$ cat config.mk
export PLATFORM = asap7
export DESIGN_NAME = multi_debouncer
export DESIGN_NICKNAME = d
export VERILOG_FILES = /design/src/rtl/multi_debouncer.sv
export SDC_FILE = /design/constraint.sdc
export NUM_CORES = 1
export LEC_CHECK = 0
export BUFFER_PORTS_ARGS = -buffer_cell BUFx2_ASAP7_75t_R
export CAP_MARGIN = 20
export CORE_MARGIN = 1
export CORE_UTILIZATION = 30
export CORNER = BC
export DETAILED_ROUTE_END_ITERATION = 6
export PLACE_DENSITY = 0.49
export REMOVE_ABC_BUFFERS = 1
export SKIP_CTS_REPAIR_TIMING = 1
export SYNTH_ARGS = -nofsm -noshare
export SYNTH_HDL_FRONTEND = slang
export SYNTH_SLANG_ARGS = --single-unit
$ cat constraint.sdc
# times in ps, capacitances in fF
create_clock -name gch_clk -period 205 [get_ports gch_clk]
set_clock_uncertainty 20 [all_clocks]
set_input_delay 20.5 -clock gch_clk [delete_from_list [all_inputs] [get_ports gch_clk]]
set_output_delay 20.5 -clock gch_clk [all_outputs]
set_load 2 [all_outputs]
$ cat src/rtl/multi_debouncer.sv
// multi_debouncer: NUM_CH independent synchroniser + stability-counter debouncers
// with one-cycle rise/fall pulses and a global-channel ready flag.
//
// Ports:
//   gch_clk, gch_reset (async, active-high), gch_ready (high after first edge),
//   bouncing[NUM_CH] raw pins, steady[NUM_CH] debounced levels,
//   rise/fall[NUM_CH] one-cycle accept pulses.
//   With MULTI_DEBOUNCER_EVENT_LATCH_EN defined, adds evt_clr[NUM_CH],
//   evt_pend[NUM_CH] sticky event flags and irq (registered |evt_pend).
module multi_debouncer #(
  parameter int NUM_CH      = 4,
  parameter int TOT_CKS     = 4,
  parameter int SYNC_STAGES = 2,
  parameter logic [NUM_CH-1:0] INIT_VAL = '0
) (
  input  logic              gch_clk,
  input  logic              gch_reset,
  output logic              gch_ready,
  input  logic [NUM_CH-1:0] bouncing,
  output logic [NUM_CH-1:0] steady,
  output logic [NUM_CH-1:0] rise,
  output logic [NUM_CH-1:0] fall
`ifdef MULTI_DEBOUNCER_EVENT_LATCH_EN
  ,
  input  logic [NUM_CH-1:0] evt_clr,
  output logic [NUM_CH-1:0] evt_pend,
  output logic              irq
`endif
);

  localparam int CW = $clog2(TOT_CKS + 1);
  localparam logic [CW-1:0] LAST = CW'(TOT_CKS - 1);

  logic [NUM_CH-1:0] sync_q [SYNC_STAGES];
  logic [NUM_CH-1:0] s;
  logic [CW-1:0]     cnt    [NUM_CH];
  logic [CW-1:0]     cnt_d  [NUM_CH];
  logic [NUM_CH-1:0] steady_d;
  logic [NUM_CH-1:0] rise_d;
  logic [NUM_CH-1:0] fall_d;

  assign s = sync_q[SYNC_STAGES-1];

  // Synchronisers reset to INIT_VAL so release never looks like an edge.
  always_ff @(posedge gch_clk or posedge gch_reset) begin
    if (gch_reset) begin
      for (int k = 0; k < SYNC_STAGES; k++)
        sync_q[k] <= INIT_VAL;
    end else begin
      sync_q[0] <= bouncing;
      for (int k = 1; k < SYNC_STAGES; k++)
        sync_q[k] <= sync_q[k-1];
    end
  end

  always_comb begin
    steady_d = steady;
    rise_d   = '0;
    fall_d   = '0;
    for (int i = 0; i < NUM_CH; i++) begin
      cnt_d[i] = cnt[i];
      if (gch_ready) begin
        if (s[i] != steady[i]) begin
          if (cnt[i] == LAST) begin
            steady_d[i] = s[i];
            cnt_d[i]    = '0;
            rise_d[i]   = s[i];
            fall_d[i]   = ~s[i];
          end else begin
            cnt_d[i] = cnt[i] + 1'b1;
          end
        end else begin
          // Any sample matching the current level restarts the count.
          cnt_d[i] = '0;
        end
      end
    end
  end

  always_ff @(posedge gch_clk or posedge gch_reset) begin
    if (gch_reset) begin
      gch_ready <= 1'b0;
      steady    <= INIT_VAL;
      rise      <= '0;
      fall      <= '0;
      for (int i = 0; i < NUM_CH; i++)
        cnt[i] <= '0;
    end else begin
      gch_ready <= 1'b1;
      steady    <= steady_d;
      rise      <= rise_d;
      fall      <= fall_d;
      for (int i = 0; i < NUM_CH; i++)
        cnt[i] <= cnt_d[i];
    end
  end

`ifdef MULTI_DEBOUNCER_EVENT_LATCH_EN
  logic [NUM_CH-1:0] pend_d;

  // Set is OR-ed after the clear so a new event beats a clear.
  assign pend_d = (evt_pend & ~evt_clr) | rise | fall;

  always_ff @(posedge gch_clk or posedge gch_reset) begin
    if (gch_reset) begin
      evt_pend <= '0;
      irq      <= 1'b0;
    end else begin
      evt_pend <= pend_d;
      irq      <= |pend_d;
    end
  end
`endif

endmodule

==> flow_summary.yaml <==
status:
  status: "finished clean"
die:
  io_pins: 19
  die_h_um: 10.20
  row_count: 30
  die-width_um: 10.20
  core-area_um2: 66.05
  start_util_pct: 30.53
  dieArea_um2: 104.0
global_routing:
  grtUsageTotal_pct: 4.083
  grt_max_degree: 34
  grt_pass1_wl_um: 523
  grt_pass1_vias: 1227
  grt-ovfl-total: 0
logic_synthesis:
  synth_flop_cell: "DFFASRHQNx1"
  yosys.area_share.simple_pct: 11.42
  postSynthCellCount: 127
  synth_comb_area_leader: "compound AO/OA/AOI/OAI gates"
  synth-seq-area-share_pct: 62.04
  synth_fa_ha_area_share_pct: 0
  syn_area_um2: 20.16
  yosysTopAreaCell: "DFFASRHQNx1"
  synth_compound_area_share_pct: 13.59
  synth_xor_area_share_pct: 3.181
  yosys.area.top_type_share_pct: 62.04
  ys_top_cells_by_area: "DFFASRHQNx1, OA21x2, INVx1"
  syn_avg_cell_area_um2: 0.1588
  yosys_warnings: 1
  postSynth.asyncResetShare_pct: 100.0
  yosys-top-cells-count: "DFFASRHQNx1, INVx1, OA21x2, AND3x1, AO21x1"
  yosysUniqueCellTypes: 13
  ys_seq_elements: 33
timing:
  rsz0062_at_grt: "no"
  layout_min_cycle_time_ps: 168.4
  holdWs_ps: 7.195
  setup_slack_ps: 36.60
  worstMarginPinSlew_ps: 71.25
  finalHoldViolations: 0
  max-slew-margin-rel_pct: 77.73
  setup_viol: 0
  slew_violations: 0
  finalSetupTns_ps: 0
  fin_crit_sh_pct: 82.15
  maxClockFrequency_ghz: 5.938
cells_and_area:
  layout-drive-gt1-share_pct: 35.96
  nets: 208
  n_antenna_cell: 0
  area_growth_pct: 32.39
  instances_no_fill: 263
drt:
  dr.pass1.iters: 2
  wire_per_inst_um: 1.236
  ant_nets: 0
  post-route-drc-count: 0
  wirelength_um: 325
  drt_first_iter_violations: 15
  num_vias: 1329
  vias_per_cell: 5.053
placement:
  dp_slack_ps: 54.58
  portBuffers: 18
  place_congestion: 0.5328
  hpwl_um: 220.3
  place_inst: 237
cts:
  cts_tree: "done"
  cts.path.max_buffers: 2
  clk_latency_ps: 37
  htree_num_levels: 2
  path_clk_slew_ps: 23
  cts_sinks: 33
  cts_made_buffers: 5
  clockRootBuffer: "BUFx2"
worst_setup_path:
  startpoint_type: "flip-flop"
  cp_max_fo: 13
  worstSetupEndpointType: "output pin"
  cp.required_ps: 165
  r2r_slack_ps: 50
  cp.arrival_ps: 128
  critPathKind: "reg -> out"
pwr:
  p_leak_nw: 11.03
  ir_worst_vdd_v: 0.004094
  p_total_mw: 0.7673
  power_density_nw_per_um2: 28740
flow_run:
  max_cap_violations: 0
worst_hold_path:
  hold_path.class: "in -> reg"
worst max-delay path, cell delays in order, from the launching register on:
cell,delay [ps]
DFFASRHQNx1,51
INVx3,18
BUFx2,20
per-stage QoR:
step | area (um^2) | utilization [%]
2_1_floorplan | 21.20 | -
3_3_place_gp | 24.44 | 37.00
3_5_place_dp | 24.44 | 37.00
6_report | 26.70 | 40.42
4_1_cts | 25.38 | 38.43
5_1_grt | 26.70 | 40.42
final cells by class:
cell class	instances	area, um^2
Sequential cell	33	12.51
Tie cell	34	1.487
Inverter	34	1.516
Fill cell	336	39.35
Timing Repair Buffer	38	2.799
Clock buffer	8	0.9477
Multi-Input combinational cell	56	5.686
Tap cell	60	1.750
path summary, 6_finish.rpt:
check,start,endpoint,depth (start not counted)
worst min register to register,sync_q[5],s[1],1
worst min-delay path,bouncing[0],sync_q[4],5
max in group asynchronous,gch_reset,cnt[6],5
worst max-delay path,gch_ready,gch_ready,2
worst max register to register,gch_ready,rise[3],3
min in group asynchronous,gch_reset,cnt[5],5
report_power, final:
| part | internal (mW) | switching [mW] | total, mW |
|---|---|---|---|
| sequential | 0.253 | 0.0532 | 0.306 |
| clock | 0.109 | 0.0820 | 0.191 |
| combinational | 0.150 | 0.120 | 0.270 |
placed cells by master (no fill, tap or decap), drive strengths merged:
cell	instances
INV	34
AO21	8
OR5	4
XOR2	4
OA21	20
AND3	16
AND4	4
DFFASRHQN	33
BUF	46
TIEHI	34
cells by family after synthesis:
family	after synthesis
AO/OA/AOI/OAI	28
XOR/XNOR	4
buffers and inverters	37
flip-flops	33
other	1
AND/OR/NAND/NOR	24
sequential cells by signal, summed over array words and instances (netlist names):
signal	count
sync_q	4
gch_ready	1
cnt	12
steady	4
fall	4
rise	4
s	4
metal layers:
metal / global-route usage, % / wire (um) / vias up
M7: 0 / 0 / -
M6: 0 / 0 / 0
M5: 1.511 / 9 / 0
M4: 2.056 / 20 / 14
M3: 9.071 / 184 / 47
M2: 7.215 / 110 / 746
M1: - / - / 522
No activity file was read; power rests on OpenSTA's default activity.
